**src/rtl/array_div_sequential.sv**
```systemverilog
// Sequential restoring divider: 8-bit unsigned dividend by 4-bit unsigned divisor,
// one quotient bit per clock, MSB first, with an explicit divide-by-zero result.
module array_div_sequential (
    input  logic       clk,
    input  logic       rst,
    input  logic       start,
    input  logic [7:0] dividend,
    input  logic [3:0] divisor,
    output logic [7:0] quotient,
    output logic [3:0] remainder,
    output logic       busy,
    output logic       done,
    output logic       div_by_zero
);

    localparam logic [1:0] ST_IDLE = 2'd0;
    localparam logic [1:0] ST_RUN  = 2'd1;
    localparam logic [1:0] ST_DONE = 2'd2;

    logic [1:0] state;
    logic [7:0] dvd_r;     // dividend bits shift out the top, quotient bits shift in the bottom
    logic [3:0] dvs_r;
    logic [4:0] prem;
    logic [2:0] count;

    logic [4:0] shifted;
    logic [4:0] diff;
    logic       fits;
    logic [4:0] next_rem;

    always_comb begin
        shifted  = {prem[3:0], dvd_r[7]};
        diff     = shifted - {1'b0, dvs_r};
        fits     = (shifted >= {1'b0, dvs_r});
        next_rem = fits ? diff : shifted;
    end

    always_ff @(posedge clk or posedge rst) begin
        if (rst) begin
            state       <= ST_IDLE;
            dvd_r       <= 8'd0;
            dvs_r       <= 4'd0;
            prem        <= 5'd0;
            count       <= 3'd0;
            quotient    <= 8'd0;
            remainder   <= 4'd0;
            div_by_zero <= 1'b0;
        end else begin
            case (state)
                ST_IDLE: begin
                    if (start) begin
                        dvd_r <= dividend;
                        dvs_r <= divisor;
                        prem  <= 5'd0;
                        count <= 3'd7;
                        state <= ST_RUN;
                    end
                end
                ST_RUN: begin
                    if (dvs_r == 4'd0) begin
                        // Zero divisor bypasses the iteration with a saturated result.
                        quotient    <= 8'hFF;
                        remainder   <= 4'hF;
                        div_by_zero <= 1'b1;
                        count       <= 3'd0;
                        state       <= ST_DONE;
                    end else begin
                        prem  <= next_rem;
                        dvd_r <= {dvd_r[6:0], fits};
                        if (count == 3'd0) begin
                            quotient    <= {dvd_r[6:0], fits};
                            remainder   <= next_rem[3:0];
                            div_by_zero <= 1'b0;
                            state       <= ST_DONE;
                        end else begin
                            count <= count - 3'd1;
                        end
                    end
                end
                ST_DONE: state <= ST_IDLE;
                default: state <= ST_IDLE;
            endcase
        end
    end

    assign busy = (state == ST_RUN);
    assign done = (state == ST_DONE);

endmodule
```
**config.mk**
```make
export PLATFORM = ihp-sg13g2
export DESIGN_NAME = array_div_sequential
export DESIGN_NICKNAME = d
export VERILOG_FILES = /design/src/rtl/array_div_sequential.sv
export SDC_FILE = /design/constraint.sdc
export NUM_CORES = 1
export LEC_CHECK = 0
export ABC_CLOCK_PERIOD_IN_PS = 1600
export BUFFER_PORTS_ARGS = -buffer_cell sg13g2_buf_4
export CORE_ASPECT_RATIO = 1.25
export CORE_UTILIZATION = 40
export DETAILED_ROUTE_END_ITERATION = 8
export GPL_TIMING_DRIVEN = 0
export PLACE_DENSITY_LB_ADDON = 0.3
export SYNTH_ARGS = -nofsm -noshare
export SYNTH_HDL_FRONTEND = slang
export SYNTH_SLANG_ARGS = --single-unit
```
**constraint.sdc**
```tcl
create_clock -name clk -period 1.6 [get_ports clk]
set_clock_uncertainty 0.1 [all_clocks]
set_input_delay 0.24 -clock clk [delete_from_list [all_inputs] [get_ports clk]]
set_output_delay 0.24 -clock clk [all_outputs]
set_load 0.02 [all_outputs]
```
**ihp-sg13g2_excerpts/config.mk**
```make
# From ihp-sg13g2/config.mk (excerpt)
# A value set with ?= is a default, which the design's own settings replace.
export DONT_USE_CELLS += \
sg13g2_lgcp_1 \
sg13g2_sighold \
sg13g2_slgcp_1 \
sg13g2_dfrbp_2
export CORE_MARGIN ?= 17.5
export PLACE_DENSITY ?= 0.65
export MIN_ROUTING_LAYER    ?= Metal2
export MAX_ROUTING_LAYER    ?= Metal5
```
**ihp-sg13g2_excerpts/tech.lef**
```lef
# From ihp-sg13g2/lef/sg13g2_tech.lef (excerpt)
LAYER Metal1
  TYPE ROUTING ;
  DIRECTION HORIZONTAL ;
  PITCH 0.42 ;
  WIDTH 0.16 ;
END Metal1
LAYER Metal2
  TYPE ROUTING ;
  DIRECTION VERTICAL ;
  PITCH 0.48 ;
  WIDTH 0.20 ;
END Metal2
LAYER Metal3
  TYPE ROUTING ;
  DIRECTION HORIZONTAL ;
  PITCH 0.42 ;
  WIDTH 0.20 ;
END Metal3
LAYER Metal4
  TYPE ROUTING ;
  DIRECTION VERTICAL ;
  PITCH 0.48 ;
  WIDTH 0.20 ;
END Metal4
LAYER Metal5
  TYPE ROUTING ;
  DIRECTION HORIZONTAL ;
  PITCH 0.42 ;
  WIDTH 0.20 ;
END Metal5
# From ihp-sg13g2/lef/sg13g2_stdcell.lef (excerpt)
SITE CoreSite
  CLASS CORE ;
  SIZE 0.48 BY 3.78 ;
END CoreSite
```
**ihp-sg13g2_excerpts/setRC.tcl**
```tcl
# From ihp-sg13g2/setRC.tcl (excerpt)
# Resistance in kohm and capacitance in pF, per um of wire. Final timing uses extracted values instead.
set_layer_rc -layer Metal2 -resistance 2.53519E-03 -capacitance 1.69121E-04
set_layer_rc -layer Metal3 -resistance 1.54329E-03 -capacitance 1.82832E-04
set_layer_rc -layer Metal4 -resistance 6.31424E-04 -capacitance 1.66454E-04
set_layer_rc -layer Metal5 -resistance 6.84051E-04 -capacitance 8.57431E-05
set_wire_rc -signal -resistance 2.07259E-03 -capacitance 1.73072E-04
set_wire_rc -clock -resistance 2.48603E-03 -capacitance 1.44812E-04
```
**ihp-sg13g2_excerpts/cells.lib**
```liberty
/* Parts of the Liberty data used for synthesis and timing (excerpt, values as in the source).
   Cells: for some kinds of gate, the type with the most total area after synthesis of run 1. It
   also covers part of the worst setup path after layout of run 1. Some of that path's arcs have
   their delay table, with only the index points near the path's slews and loads. Where several
   tables fit an arc's edges, the slowest sets its delay; tables that set no delay on this path are
   left out. Further tables are examples, with their first few index points only. Everything else is
   left out. */
/* ihp-sg13g2/lib/sg13g2_stdcell_typ_1p20V_25C.lib */
library (sg13g2_stdcell_typ_1p20V_25C) {
  delay_model : table_lookup;
  capacitive_load_unit (1,pf);
  leakage_power_unit : "1pW";
  time_unit : "1ns";
  voltage_unit : "1V";
  input_threshold_pct_fall : 50;
  input_threshold_pct_rise : 50;
  nom_temperature : 25;
  nom_voltage : 1.2;
  output_threshold_pct_fall : 50;
  output_threshold_pct_rise : 50;
  slew_lower_threshold_pct_fall : 20;
  slew_lower_threshold_pct_rise : 20;
  slew_upper_threshold_pct_fall : 80;
  slew_upper_threshold_pct_rise : 80;
  operating_conditions (sg13g2_stdcell_typ_1p20V_25C) {
    process : 1;
    temperature : 25;
    voltage : 1.2;
  }
  power_lut_template (POWER_7x7ds1) {
    variable_1 : input_transition_time;
    variable_2 : total_output_net_capacitance;
  }
  lu_table_template (TIMING_DELAY_7x7ds1) {
    variable_1 : input_net_transition;
    variable_2 : total_output_net_capacitance;
  }
  power_lut_template (passive_POWER_7x1ds1) {
    variable_1 : input_transition_time;
  }
  cell (sg13g2_a21oi_1) {
    area : 9.072;
    cell_leakage_power : 114.477;
    pin (Y) {
      direction : "output";
      function : "!((A1*A2)+B1)";
      internal_power () {
        related_pin : "B1";
        rise_power (POWER_7x7ds1) {
          index_1 ("0.0186, 0.0966, 0.174");
          index_2 ("0.001, 0.0234");
          values ( \
            "0.00220478, 0.00264468", \
            "0.00214634, 0.00240001", \
            "0.00229774, 0.00232475" \
          );
        }
      }
    }
    pin (A1) {
      direction : "input";
      capacitance : 0.00301392;
      rise_capacitance : 0.00298592;
      fall_capacitance : 0.00304192;
    }
    pin (A2) {
      direction : "input";
      capacitance : 0.00304949;
      rise_capacitance : 0.00309582;
      fall_capacitance : 0.00300316;
    }
    pin (B1) {
      direction : "input";
      capacitance : 0.00287829;
      rise_capacitance : 0.0029488;
      fall_capacitance : 0.00280779;
    }
  }
  cell (sg13g2_a221oi_1) {
    area : 14.5152;
    pin (Y) {
      direction : "output";
      function : "!((A1*A2)+(B1*B2)+C1)";
      timing () {
        related_pin : "C1";
        timing_sense : negative_unate;
        timing_type : combinational;
        when : "(!A1 * !A2 * B1 * !B2)";
        cell_fall (TIMING_DELAY_7x7ds1) {
          index_1 ("0.0186, 0.0966, 0.174");
          index_2 ("0.001, 0.0234");
          values ( \
            "0.0251661, 0.0766591", \
            "0.0502462, 0.123242", \
            "0.0637931, 0.158347" \
          );
        }
      }
    }
    pin (A1) {
      direction : "input";
      capacitance : 0.00296655;
      rise_capacitance : 0.00294125;
      fall_capacitance : 0.00299185;
    }
    pin (A2) {
      direction : "input";
      capacitance : 0.00300247;
      rise_capacitance : 0.00305076;
      fall_capacitance : 0.00295419;
    }
    pin (B1) {
      direction : "input";
      capacitance : 0.00292453;
      rise_capacitance : 0.00291621;
      fall_capacitance : 0.00293285;
    }
    pin (B2) {
      direction : "input";
      capacitance : 0.00302059;
      rise_capacitance : 0.00308525;
      fall_capacitance : 0.00295594;
    }
    pin (C1) {
      direction : "input";
      capacitance : 0.0028559;
      rise_capacitance : 0.00293337;
      fall_capacitance : 0.00277843;
    }
  }
  cell (sg13g2_buf_2) {
    area : 9.072;
    pin (X) {
      direction : "output";
      function : "A";
      timing () {
        related_pin : "A";
        timing_sense : positive_unate;
        timing_type : combinational;
        cell_fall (TIMING_DELAY_7x7ds1) {
          index_1 ("0.0186, 0.0966, 0.174");
          index_2 ("0.001, 0.0468, 0.078");
          values ( \
            "0.0610477, 0.122568, 0.157706", \
            "0.0973287, 0.160149, 0.195372", \
            "0.121182, 0.185907, 0.221283" \
          );
        }
      }
    }
    pin (A) {
      direction : "input";
      capacitance : 0.00261926;
      rise_capacitance : 0.002663;
      fall_capacitance : 0.00257552;
    }
  }
  cell (sg13g2_dfrbpq_1) {
    area : 48.9888;
    cell_leakage_power : 510.516;
    pin (Q) {
      direction : "output";
      function : "IQ";
      timing () {
        related_pin : "CLK";
        timing_sense : non_unate;
        timing_type : rising_edge;
        cell_rise (TIMING_DELAY_7x7ds1) {
          index_1 ("0.0186, 0.0966");
          index_2 ("0.001, 0.0234");
          values ( \
            "0.156312, 0.221556", \
            "0.193883, 0.259702" \
          );
        }
      }
    }
    pin (CLK) {
      direction : "input";
      capacitance : 0.00276968;
      rise_capacitance : 0.00296935;
      fall_capacitance : 0.00253673;
      internal_power () {
        rise_power (passive_POWER_7x1ds1) {
          index_1 ("0.0186, 0.0966, 0.174");
          values ( \
            "0.0110468, 0.0106605, 0.0106869" \
          );
        }
      }
    }
    pin (D) {
      direction : "input";
      capacitance : 0.00141962;
      rise_capacitance : 0.00140953;
      fall_capacitance : 0.00142972;
    }
    pin (RESET_B) {
      direction : "input";
      capacitance : 0.00508666;
      rise_capacitance : 0.00509659;
      fall_capacitance : 0.00507838;
    }
    ff (IQ,IQN) {
      clear : "RESET_B'";
      clocked_on : "CLK";
      next_state : "D";
    }
  }
  cell (sg13g2_inv_1) {
    area : 5.4432;
    cell_leakage_power : 63.0032;
    pin (Y) {
      direction : "output";
      function : "!(A)";
    }
    pin (A) {
      direction : "input";
      capacitance : 0.00286745;
      rise_capacitance : 0.0029192;
      fall_capacitance : 0.00281571;
    }
  }
  cell (sg13g2_nand2b_1) {
    area : 9.072;
    pin (Y) {
      direction : "output";
      function : "!(!A_N*B)";
      timing () {
        related_pin : "B";
        timing_sense : negative_unate;
        timing_type : combinational;
        cell_fall (TIMING_DELAY_7x7ds1) {
          index_1 ("0.0186, 0.0966");
          index_2 ("0.001, 0.0234");
          values ( \
            "0.0378554, 0.132506", \
            "0.0611691, 0.167966" \
          );
        }
      }
    }
    pin (A_N) {
      direction : "input";
      capacitance : 0.00224218;
      rise_capacitance : 0.0022721;
      fall_capacitance : 0.00221226;
    }
    pin (B) {
      direction : "input";
      capacitance : 0.00302537;
      rise_capacitance : 0.00314371;
      fall_capacitance : 0.00290704;
    }
  }
  cell (sg13g2_nor2_1) {
    area : 7.2576;
    cell_leakage_power : 82.9235;
    pin (Y) {
      direction : "output";
      function : "!(A+B)";
    }
    pin (A) {
      direction : "input";
      capacitance : 0.00304068;
      rise_capacitance : 0.00301218;
      fall_capacitance : 0.00306918;
    }
    pin (B) {
      direction : "input";
      capacitance : 0.00291906;
      rise_capacitance : 0.00299277;
      fall_capacitance : 0.00284534;
    }
  }
  cell (sg13g2_nor4_2) {
    area : 21.7728;
    pin (Y) {
      direction : "output";
      function : "!(A+B+C+D)";
      timing () {
        related_pin : "C";
        timing_sense : negative_unate;
        timing_type : combinational;
        cell_rise (TIMING_DELAY_7x7ds1) {
          index_1 ("0.0186, 0.0966");
          index_2 ("0.001, 0.0468, 0.078");
          values ( \
            "0.0914896, 0.366506, 0.550948", \
            "0.115165, 0.392629, 0.577629" \
          );
        }
      }
    }
    pin (A) {
      direction : "input";
      capacitance : 0.00575888;
      rise_capacitance : 0.00569235;
      fall_capacitance : 0.0058254;
    }
    pin (B) {
      direction : "input";
      capacitance : 0.00571716;
      rise_capacitance : 0.00569981;
      fall_capacitance : 0.0057345;
    }
    pin (C) {
      direction : "input";
      capacitance : 0.00567206;
      rise_capacitance : 0.00570015;
      fall_capacitance : 0.00564397;
    }
    pin (D) {
      direction : "input";
      capacitance : 0.00553397;
      rise_capacitance : 0.00571868;
      fall_capacitance : 0.00534926;
    }
  }
}
```
# The excerpt's cells in the synthesized netlist of run 1
[synth_cells_by_type]
columns = ["cell", "n", "area_um2"]
rows = [
  ["dfrbpq_1", 34, 1665.6],
  ["a21oi_1", 22, 199.6],
  ["nor2_1", 25, 181.4],
  ["inv_1", 24, 130.6],
  ["nand2b_1", 10, 90.7],
  ["a221oi_1", 4, 58.1],
  ["nor4_2", 2, 43.5],
  ["buf_2", 2, 18.1],
  ["other types (23)", 81, 850.5],
  ["all cells", 204, 3238.3],
]

# Slew, load and delay along the final worst setup path of run 1
# Extracted parasitics: loads include the wires, and delays are computed at the effective capacitance, not at the whole load.
[layout_path_start]
kind = "reg-to-reg"
launch_clock_arrival_ns = 0.2226
[layout_arcs]
columns = ["cell", "pins", "edge_in_out", "input_wire_delay_ns", "input_slew_ns", "output_load_pF", "cell_delay_ns", "out_arrival_ns"]
rows = [
  ["dfrbpq_1", "CLK->Q", "rise->rise", 0.0000, 0.0429, 0.0165, 0.2132, 0.4358],
  ["nand2b_1", "B->Y", "rise->fall", 0.0002, 0.0750, 0.0032, 0.0647, 0.5006],
  ["buf_2", "A->X", "fall->fall", 0.0000, 0.0382, 0.0114, 0.0842, 0.5848],
  ["buf_2", "A->X", "fall->fall", 0.0001, 0.0303, 0.0447, 0.1248, 0.7097],
  ["nor4_2", "C->Y", "fall->rise", 0.0002, 0.0808, 0.0110, 0.1705, 0.8804],
  ["buf_2", "A->X", "rise->rise", 0.0001, 0.1521, 0.0198, 0.1404, 1.0210],
  ["buf_1", "A->X", "rise->rise", 0.0002, 0.0542, 0.0438, 0.1871, 1.2084],
  ["and4_1", "B->X", "rise->rise", 0.0002, 0.1832, 0.0055, 0.1997, 1.4083],
  ["a221oi_1", "C1->Y", "rise->fall", 0.0000, 0.0493, 0.0026, 0.0393, 1.4476],
]
[layout_path_end]
arrival_ns = 1.4476
required_ns = 1.5956
setup_slack_ns = 0.1480

==> impl_metrics.env, run 1 <==
export IMPL_start_util_pct=41.1
export IMPL_avgSynthCellArea_um2=15.9
export IMPL_syn_nets=219
export IMPL_synth_area_leader_cell="dfrbpq_1"
export IMPL_nets=276
export IMPL_clockBufferDepth=2
export IMPL_cts_root_buffer="buf_4"
export IMPL_nFillCells=468
export IMPL_syn_inst=204
export IMPL_post_route_period_util_pct=90.8
export IMPL_grt_pass1_vias=1664
export IMPL_synth_warnings=1
export IMPL_synth_top_cells_by_count="34 x dfrbpq_1, 25 x nor2_1, 24 x inv_1"
export IMPL_finalSetupViolCount=0
export IMPL_cp_arrival_ns=1.45
export IMPL_drv_slew=0
export IMPL_ant_nets=0
export IMPL_drtIter0Drc=115
export IMPL_yosysUniqueCellTypes=31
export IMPL_grtUsageTotal_pct=6.01
export IMPL_cts_htree_levels=3
export IMPL_grt_overflow=0
export IMPL_die_area_um2=15700
export IMPL_gp_congestion=0.475
export IMPL_num_antenna_cells=0
export IMPL_finalWirelength_mm=6.46
export IMPL_row_count=26
export IMPL_holdBufCountCts=0
export IMPL_relSlewSlack_pct=87.4
export IMPL_synth_flop_cell="dfrbpq_1"
export IMPL_clock_sinks=34
export IMPL_fanout_violations=0
export IMPL_drc=0
export IMPL_setup_tns_ns=0
export IMPL_place_inst=245
export IMPL_grt_pass1_wl_mm=10.2
export IMPL_core_um2=7880
export IMPL_area_growth_pct=22.9
export IMPL_finalCriticalPeriod_ns=1.45
export IMPL_critPathLaunchType="register"
export IMPL_drv_cap=0
export IMPL_hpwlAfterDp_mm=4.73
export IMPL_outcome="finished clean"
export IMPL_cts_inserted_buffers=9
export IMPL_crit_path_end_kind="register"
export IMPL_antenna_found_initial=0
export IMPL_ys_seq_elements=34
export IMPL_hold_violations=0
export IMPL_grt_start_max_net_pins=9
export IMPL_netlist_area_um2=3240
export IMPL_cts_tree="built"
export IMPL_worst_slew_pin_slew_ns=0.315
export IMPL_fin_cells=265
export IMPL_path_class="reg -> reg"
export IMPL_taps=0
export IMPL_cp_required_ns=1.60
export IMPL_die_height_um=136
export IMPL_routed_via_density=6.03
export IMPL_final_layout_size_suffix_gt1_share_pct=20.0
export IMPL_cp_max_fo=8
export IMPL_yosysTopAreaCellShare_pct=51.4
export IMPL_num_io_pins=30
export IMPL_synthTopCellsByArea="dfrbpq_1 51%, a21oi_1 6.2%, nor2_1 5.6%"
export IMPL_clock_latency_ns=0.22
export IMPL_rsz0062_at_grt="no"
export IMPL_yosysSeqAreaShare_pct=51.4
export IMPL_p_leak_uw=0.263
export IMPL_hp_class="in -> reg"
export IMPL_p_per_area_nw_per_um2=974
export IMPL_vias=1597
export IMPL_max_freq_mhz=689
export IMPL_synth_most_common_cell="dfrbpq_1"
export IMPL_wl_per_cell_um=24.4
export IMPL_firstDrtPassIters=4
export IMPL_clk_pin_slew_ns=0.04
export IMPL_fp_dieW_um=115
export IMPL_port_buffers=29
export IMPL_worst_ir_drop_vdd_uv=16900
==> power breakdown <==
part           internal, µW  switching, µW  total [µW]
Combinational           718            850        1570
Clock                   217            213         431
Sequential             1660            221        1880
Total                  2590           1280        3880
==> worst paths after layout <==
| path | depth (start not counted) | slack [ns] | endpoint | startpoint |
|---|---|---|---|---|
| min reg2reg | 2 | 0.19 | quotient[1] | quotient[1] |
| max | 8 | 0.15 | remainder[1] | state[0] |
| min in group asynchronous | 3 | 0.33 | prem[0] | rst |
| max in group asynchronous | 4 | 0.74 | div_by_zero | rst |
| max reg2reg | 8 | 0.15 | remainder[1] | state[0] |
| min | 3 | 0.08 | dvs_r[3] | divisor[3] |
==> metal layers <==
layer / up-vias / wire length [µm] / global-route usage (%)
Metal5: - / 8 / 0
Metal4: 2 / 164 / 0.0949
Metal3: 31 / 2520 / 8.15
Metal2: 719 / 3760 / 17.2
Metal1: 845 / - / -
==> registers in the layout, summed over array words and instances, names as in the netlist <==
name	flops
quotient	8
div_by_zero	1
dvd_r	8
remainder	4
dvs_r	4
state	2
count	3
prem	4
==> cell families after synthesis <==
group / synth area share (%)
mux: 1.68
compound gates: 16.7
xor+xnor: 0.448
simple gates: 22.6
buf+inv: 7.12
flops: 51.4
==> layout by cell type, fill, tap and decap left out, drive strengths merged <==
cell type,synthesis,routed
a21o,5,5
a21oi,22,22
a221oi,4,4
a22oi,12,12
and2,2,2
and3,1,1
and4,1,1
buf,7,62
dfrbpq,34,34
inv,26,32
mux2,3,3
nand2,11,11
nand2b,10,10
nand3,9,9
nand3b,4,4
nand4,2,2
nor2,25,25
nor2b,3,3
nor3,3,3
nor4,5,5
o21ai,10,10
or2,2,2
or3,1,1
or4,1,1
xnor2,1,1
==> layout make-up <==
cell class | count | area (µm²) | share of cell area [%]
multi-input combinational | 137 | 1350 | 34.0
clock inverter | 6 | 32.7 | 0.821
buffer | 7 | 85.3 | 2.14
timing repair buffer | 46 | 566 | 14.2
clock buffer | 9 | 131 | 3.28
sequential | 34 | 1670 | 41.9
inverter | 26 | 145 | 3.65
==> through the flow <==
step / power, µW / hold WS (ns) / worst slack, ns / instance area [µm²] / utilization (%)
after detailed placement: 3390 / 0.183 / 0.0594 / 3750 / 47.6
after floorplan: 2890 / 0.167 / 0.463 / 3240 / -
final: 3880 / 0.0760 / 0.148 / 3980 / 50.5
after global placement: 3330 / 0.178 / 0.151 / 3660 / 46.5
after CTS: 3840 / 0.0649 / 0.0301 / 3910 / 49.6
after global routing: 4140 / 0.0679 / 0.0659 / 3980 / 50.5
==> critical path: stages, from the launching register on <==
cell,delay [ns]
dfrbpq_1,0.21
nand2b_1,0.06
buf_2,0.08
buf_2,0.12
nor4_2,0.17
buf_2,0.14
buf_1,0.19
and4_1,0.20
a221oi_1,0.04
==> repair_timing <==
item | in CTS | in global routing
setup buffers | 0 | 5
setup endpoints to repair | 0 | 16
resized for setup | 0 | 4
(Power assumes the default switching activity.)
==> inputs of run 2 (changes only) <==
Settings changed: CORE_MARGIN set to 20.
==> run 2 against run 1 <==
Net effect: critical path depth stayed put; power is 0.63% lower; global-route usage is 0.48 points lower; cell area is 0.78% lower.
==> impl_metrics.env, run 2 (synthesis gave the netlist of run 1 again) <==
export IMPL_critPathLaunchType="register"
export IMPL_grtUsageTotal_pct=5.52
export IMPL_pwr_share_clk_pct=11.3
export IMPL_relSlewSlack_pct=86.7
export IMPL_p_int_uw=2580
export IMPL_grt_pass1_vias=1675
export IMPL_finalSetupViolCount=0
export IMPL_routed_via_density=6.05
export IMPL_cpMaxStageDelayCell="dfrbpq_1"
export IMPL_drv_slew=0
export IMPL_drtIter0Drc=74
export IMPL_reg_top3="dvd_r (8), quotient (8)"
export IMPL_drc=0
export IMPL_clock_latency_ns=0.22
export IMPL_start_util_pct=42.8
export IMPL_cp_arrival_ns=1.47
export IMPL_gp_congestion=0.473
export IMPL_critPathBufInv=4
export IMPL_clk_pin_slew_ns=0.04
export IMPL_cts_htree_levels=3
export IMPL_rsz0062_at_grt="no"
export IMPL_cts_inserted_buffers=9
export IMPL_num_antenna_cells=0
export IMPL_crit_path_end_kind="register"
export IMPL_worst_slew_pin_slew_ns=0.332
export IMPL_p_sw_uw=1270
export IMPL_taps=0
export IMPL_nets=274
export IMPL_cp_required_ns=1.59
export IMPL_layout_common_cells="40 x buf_4, 34 x dfrbpq_1, 30 x inv_1, 25 x nor2_1, 22 x a21oi_1"
export IMPL_holdWs_ns=0.0718
export IMPL_hpwlAfterDp_mm=4.81
export IMPL_switching_share_pct=33.1
export IMPL_nFillCells=446
export IMPL_core_um2=7580
export IMPL_worst_ir_drop_vdd_uv=11900
export IMPL_fanout_violations=0
export IMPL_final_layout_size_suffix_gt1_share_pct=19.8
export IMPL_row_count=25
export IMPL_die_area_um2=16900
export IMPL_outcome="finished clean"
export IMPL_postLayoutCoreUtil_pct=52.1
export IMPL_cts_root_buffer="buf_4"
export IMPL_finalCriticalPeriod_ns=1.48
export IMPL_num_io_pins=30
export IMPL_combinationalPowerShare_pct=40.1
export IMPL_max_freq_mhz=676
export IMPL_cp_max_fo=8
export IMPL_ant_nets=0
export IMPL_mostFrequentLayoutCell="buf_4"
export IMPL_clock_sinks=34
export IMPL_area_growth_pct=21.9
export IMPL_p_per_area_nw_per_um2=976
export IMPL_drv_cap=0
export IMPL_die_height_um=141
export IMPL_crit_family="buffers and inverters"
export IMPL_vias=1590
export IMPL_p_leak_uw=0.247
export IMPL_firstDrtPassIters=4
export IMPL_clockBufferDepth=2
export IMPL_fp_dieW_um=120
export IMPL_port_buffers=29
export IMPL_hp_class="in -> reg"
export IMPL_hold_violations=0
export IMPL_ff2ff_setup_slack_ns=0.12
export IMPL_post_route_period_util_pct=92.5
export IMPL_grt_pass1_wl_mm=10.2
export IMPL_setup_tns_ns=0
export IMPL_antenna_found_initial=0
export IMPL_path_class="reg -> reg"
export IMPL_crit_chain="nand2b_1 > buf_2 > buf_1 > nor4_2 > buf_2 > buf_1 > and4_1 > a221oi_1"
export IMPL_grt_overflow=0
export IMPL_wl_per_cell_um=24.3
export IMPL_holdBufCountCts=0
export IMPL_max_stage_delay_ns=0.21
export IMPL_finalWirelength_mm=6.40
export IMPL_grt_start_max_net_pins=9
export IMPL_cts_tree="built"
export IMPL_pwr_share_seq_pct=48.6
## run 2: changes by cell type in the layout (fill, tap and decap cells not counted), sizes merged
cell  previous run  this run
buf             62        60
## run 2: routing by layer
metal | share of wire, % | global-route usage [%] | routed length [µm] | vias up
Metal1 | - | - | - | 844
Metal2 | 58 | 14.5 | 3750 | 731
Metal3 | 40 | 8.29 | 2560 | 15
Metal4 | 1.5 | 0 | 95 | 0
Metal5 | 0 | 0 | 0 | -
## run 2: tightest hold or removal path, cell delays in order
cell     delay [ns]
buf_4          0.06
nand2_1        0.03
o21ai_1        0.04
## run 2: final timing paths
kind / from / end / depth (start not counted)
worst max-delay path: state[0] / remainder[1] / 8
worst min-delay path: divisor[3] / dvs_r[3] / 3
worst max register to register: state[0] / remainder[1] / 8
worst min register to register: quotient[3] / quotient[3] / 2
max in group asynchronous: rst / dvd_r[3] / 4
min in group asynchronous: rst / prem[2] / 3
## run 2: stage by stage
step / area, µm² / worst slack (ns) / power [µW] / instances
finish: 3950 / 0.121 / 3850 / 263
global route: 3950 / 0.0157 / 4120 / 263
CTS: 3900 / 0.0281 / 3850 / 259
detailed placement: 3740 / 0.0441 / 3400 / 244
global placement: 3660 / 0.148 / 3330 / 233
floorplan: 3240 / 0.463 / 2890 / 204
## run 2: power by group through the flow
stage               Sequential, µW  Clock, µW  Combinational [µW]
finish                        1870        435                1540
global route                  1910        482                1720
CTS                           1880        444                1530
detailed placement            1890          0                1520
global placement              1880          0                1450
floorplan                     1880          0                1010
## run 2: final cells by class
cell class	count	area, µm²	share of cell area [%]
Multi-Input combinational cell	137	1350	34.3
Buffer	7	85.3	2.16
Sequential cell	34	1670	42.2
Clock buffer	9	131	3.31
Clock inverter	6	32.7	0.827
Inverter	26	145	3.68
Timing Repair Buffer	44	535	13.6
## run 2: repair_timing
item	CTS	global route
setup buffers	0	4
endpoints found under the setup margin	0	13
resized for setup	0	3
==> inputs of run 3 (changes only) <==
Settings changed: BUFFER_PORTS_ARGS -buffer_cell sg13g2_buf_4 to unset, DONT_BUFFER_PORTS set to 1.
==> run 3 against run 2 <==
Net effect: fmax is 2.4% higher; global-route usage up 0.12 points; cell area shrank 10%; worst hold slack worse by 0.028 ns; clock-buffer cell count unchanged; utilization shrank 5.3 points; cell count shrank 11%; sequential share of layout area rose by 4.8 points.
==> impl_metrics.env, run 3 (synthesis gave the netlist of run 1 again) <==
export IMPL_outcome="finished clean"
export IMPL_setup_ws_ns=0.156
export IMPL_grt_start_max_net_pins=9
export IMPL_reg_top3="dvd_r (8), quotient (8)"
export IMPL_drv_slew=0
export IMPL_row_count=25
export IMPL_antenna_found_initial=0
export IMPL_core_um2=7580
export IMPL_die_area_um2=16900
export IMPL_hold_violations=0
export IMPL_port_buffers=0
export IMPL_cts_root_buffer="buf_4"
export IMPL_nets=246
export IMPL_num_io_pins=30
export IMPL_drv_cap=0
export IMPL_final_layout_size_suffix_gt1_share_pct=9.36
export IMPL_drtIter0Drc=123
export IMPL_fanout_violations=0
export IMPL_path_class="reg -> reg"
export IMPL_drc=0
export IMPL_gp_congestion=0.475
export IMPL_cts_htree_levels=3
export IMPL_cp_max_fo=8
export IMPL_grt_pass1_vias=1551
export IMPL_pre_cts_ws_ns=0.0244
export IMPL_mostFrequentLayoutCell="dfrbpq_1"
export IMPL_area_growth_pct=9.47
export IMPL_grtUsageTotal_pct=5.64
export IMPL_clk_pin_slew_ns=0.04
export IMPL_p_leak_uw=0.261
export IMPL_worst_slew_pin_slew_ns=0.317
export IMPL_fp_dieW_um=120
export IMPL_postLayoutCoreUtil_pct=46.8
export IMPL_cts_inserted_buffers=9
export IMPL_worst_ir_drop_vdd_uv=5720
export IMPL_clockBufferDepth=2
export IMPL_cp_arrival_ns=1.44
export IMPL_rsz0062_at_grt="no"
export IMPL_wl_per_cell_um=26.6
export IMPL_layout_common_cells="34 x dfrbpq_1, 30 x inv_1, 25 x nor2_1, 22 x a21oi_1, 15 x buf_1"
export IMPL_setup_tns_ns=0
export IMPL_finalSetupViolCount=0
export IMPL_cts_tree="built"
export IMPL_clock_sinks=34
export IMPL_max_freq_mhz=692
export IMPL_holdWs_ns=0.0436
export IMPL_finalWirelength_mm=6.25
export IMPL_ant_nets=0
export IMPL_die_height_um=141
export IMPL_hpwlAfterDp_mm=4.75
export IMPL_routed_via_density=6.36
export IMPL_hp_class="in -> reg"
export IMPL_taps=0
export IMPL_grt_pass1_wl_mm=10.1
export IMPL_grt_overflow=0
export IMPL_p_per_area_nw_per_um2=1040
export IMPL_firstDrtPassIters=4
export IMPL_critPathLaunchType="register"
export IMPL_finalCriticalPeriod_ns=1.44
export IMPL_post_route_period_util_pct=90.3
export IMPL_start_util_pct=42.8
export IMPL_relSlewSlack_pct=87.3
export IMPL_cp_required_ns=1.59
export IMPL_num_antenna_cells=0
export IMPL_finalPower_uw=3690
export IMPL_crit_path_end_kind="register"
export IMPL_vias=1495
export IMPL_clock_latency_ns=0.22
-- run 3: cell count changes in the layout (fill, tap and decap cells not counted) --
cell           before  now
inv_4               0    1
buf_1              14   15
buf_2               5    4
buf_4              40   11
dlygate4sd3_1       0    1
inv_2               2    1
-- run 3: worst paths after layout --
check | startpoint | to | cells after the start | slack [ns]
min in group asynchronous | rst | prem[0] | 2 | 0.31
min reg2reg | dvd_r[0] | dvd_r[0] | 2 | 0.20
min | divisor[0] | dvs_r[0] | 1 | 0.04
max in group asynchronous | rst | dvd_r[1] | 3 | 0.73
max reg2reg | state[0] | remainder[1] | 8 | 0.16
max | state[0] | remainder[1] | 8 | 0.16
-- run 3: per-layer routing --
layer	global-route usage, %	wire, µm
Metal2	15.0	3600
Metal3	8.29	2590
Metal4	0	63
Metal5	0	0
-- run 3: repair_timing --
item,4_1_cts,5_1_grt
endpoints found under the setup margin,0,16
hold buffers,1,0
setup buffers,0,4
hold endpoints to repair,1,0
gates resized for setup,0,3
-- run 3: worst max-delay path: stages (launching register included) --
cell      delay [ns]
dfrbpq_1        0.21
nand2b_1        0.07
buf_2           0.09
buf_2           0.13
nor4_2          0.17
buf_2           0.14
buf_1           0.18
and4_1          0.19
a221oi_1        0.04
-- run 3: cell type report --
type | count | area [µm²]
plain buffers | 7 | 85.3
clock buffers | 9 | 131
clock inverters | 6 | 32.7
fillers | 479 | 4030
inverters | 26 | 149
multi-input cells | 137 | 1350
flip-flops and latches | 34 | 1670
repair buffers | 16 | 129
-- run 3: power by group --
group / total [µW] / switching (µW) / internal, µW
Sequential: 1950 / 292 / 1660
Clock: 430 / 213 / 217
Combinational: 1310 / 744 / 570
-- run 3: metrics by stage --
stage                     instance area (µm²)  std cells
after floorplan                          3240        204
after global placement                   3240        204
after detailed placement                 3320        215
after CTS                                3500        231
after global routing                     3550        235
final                                    3550        235
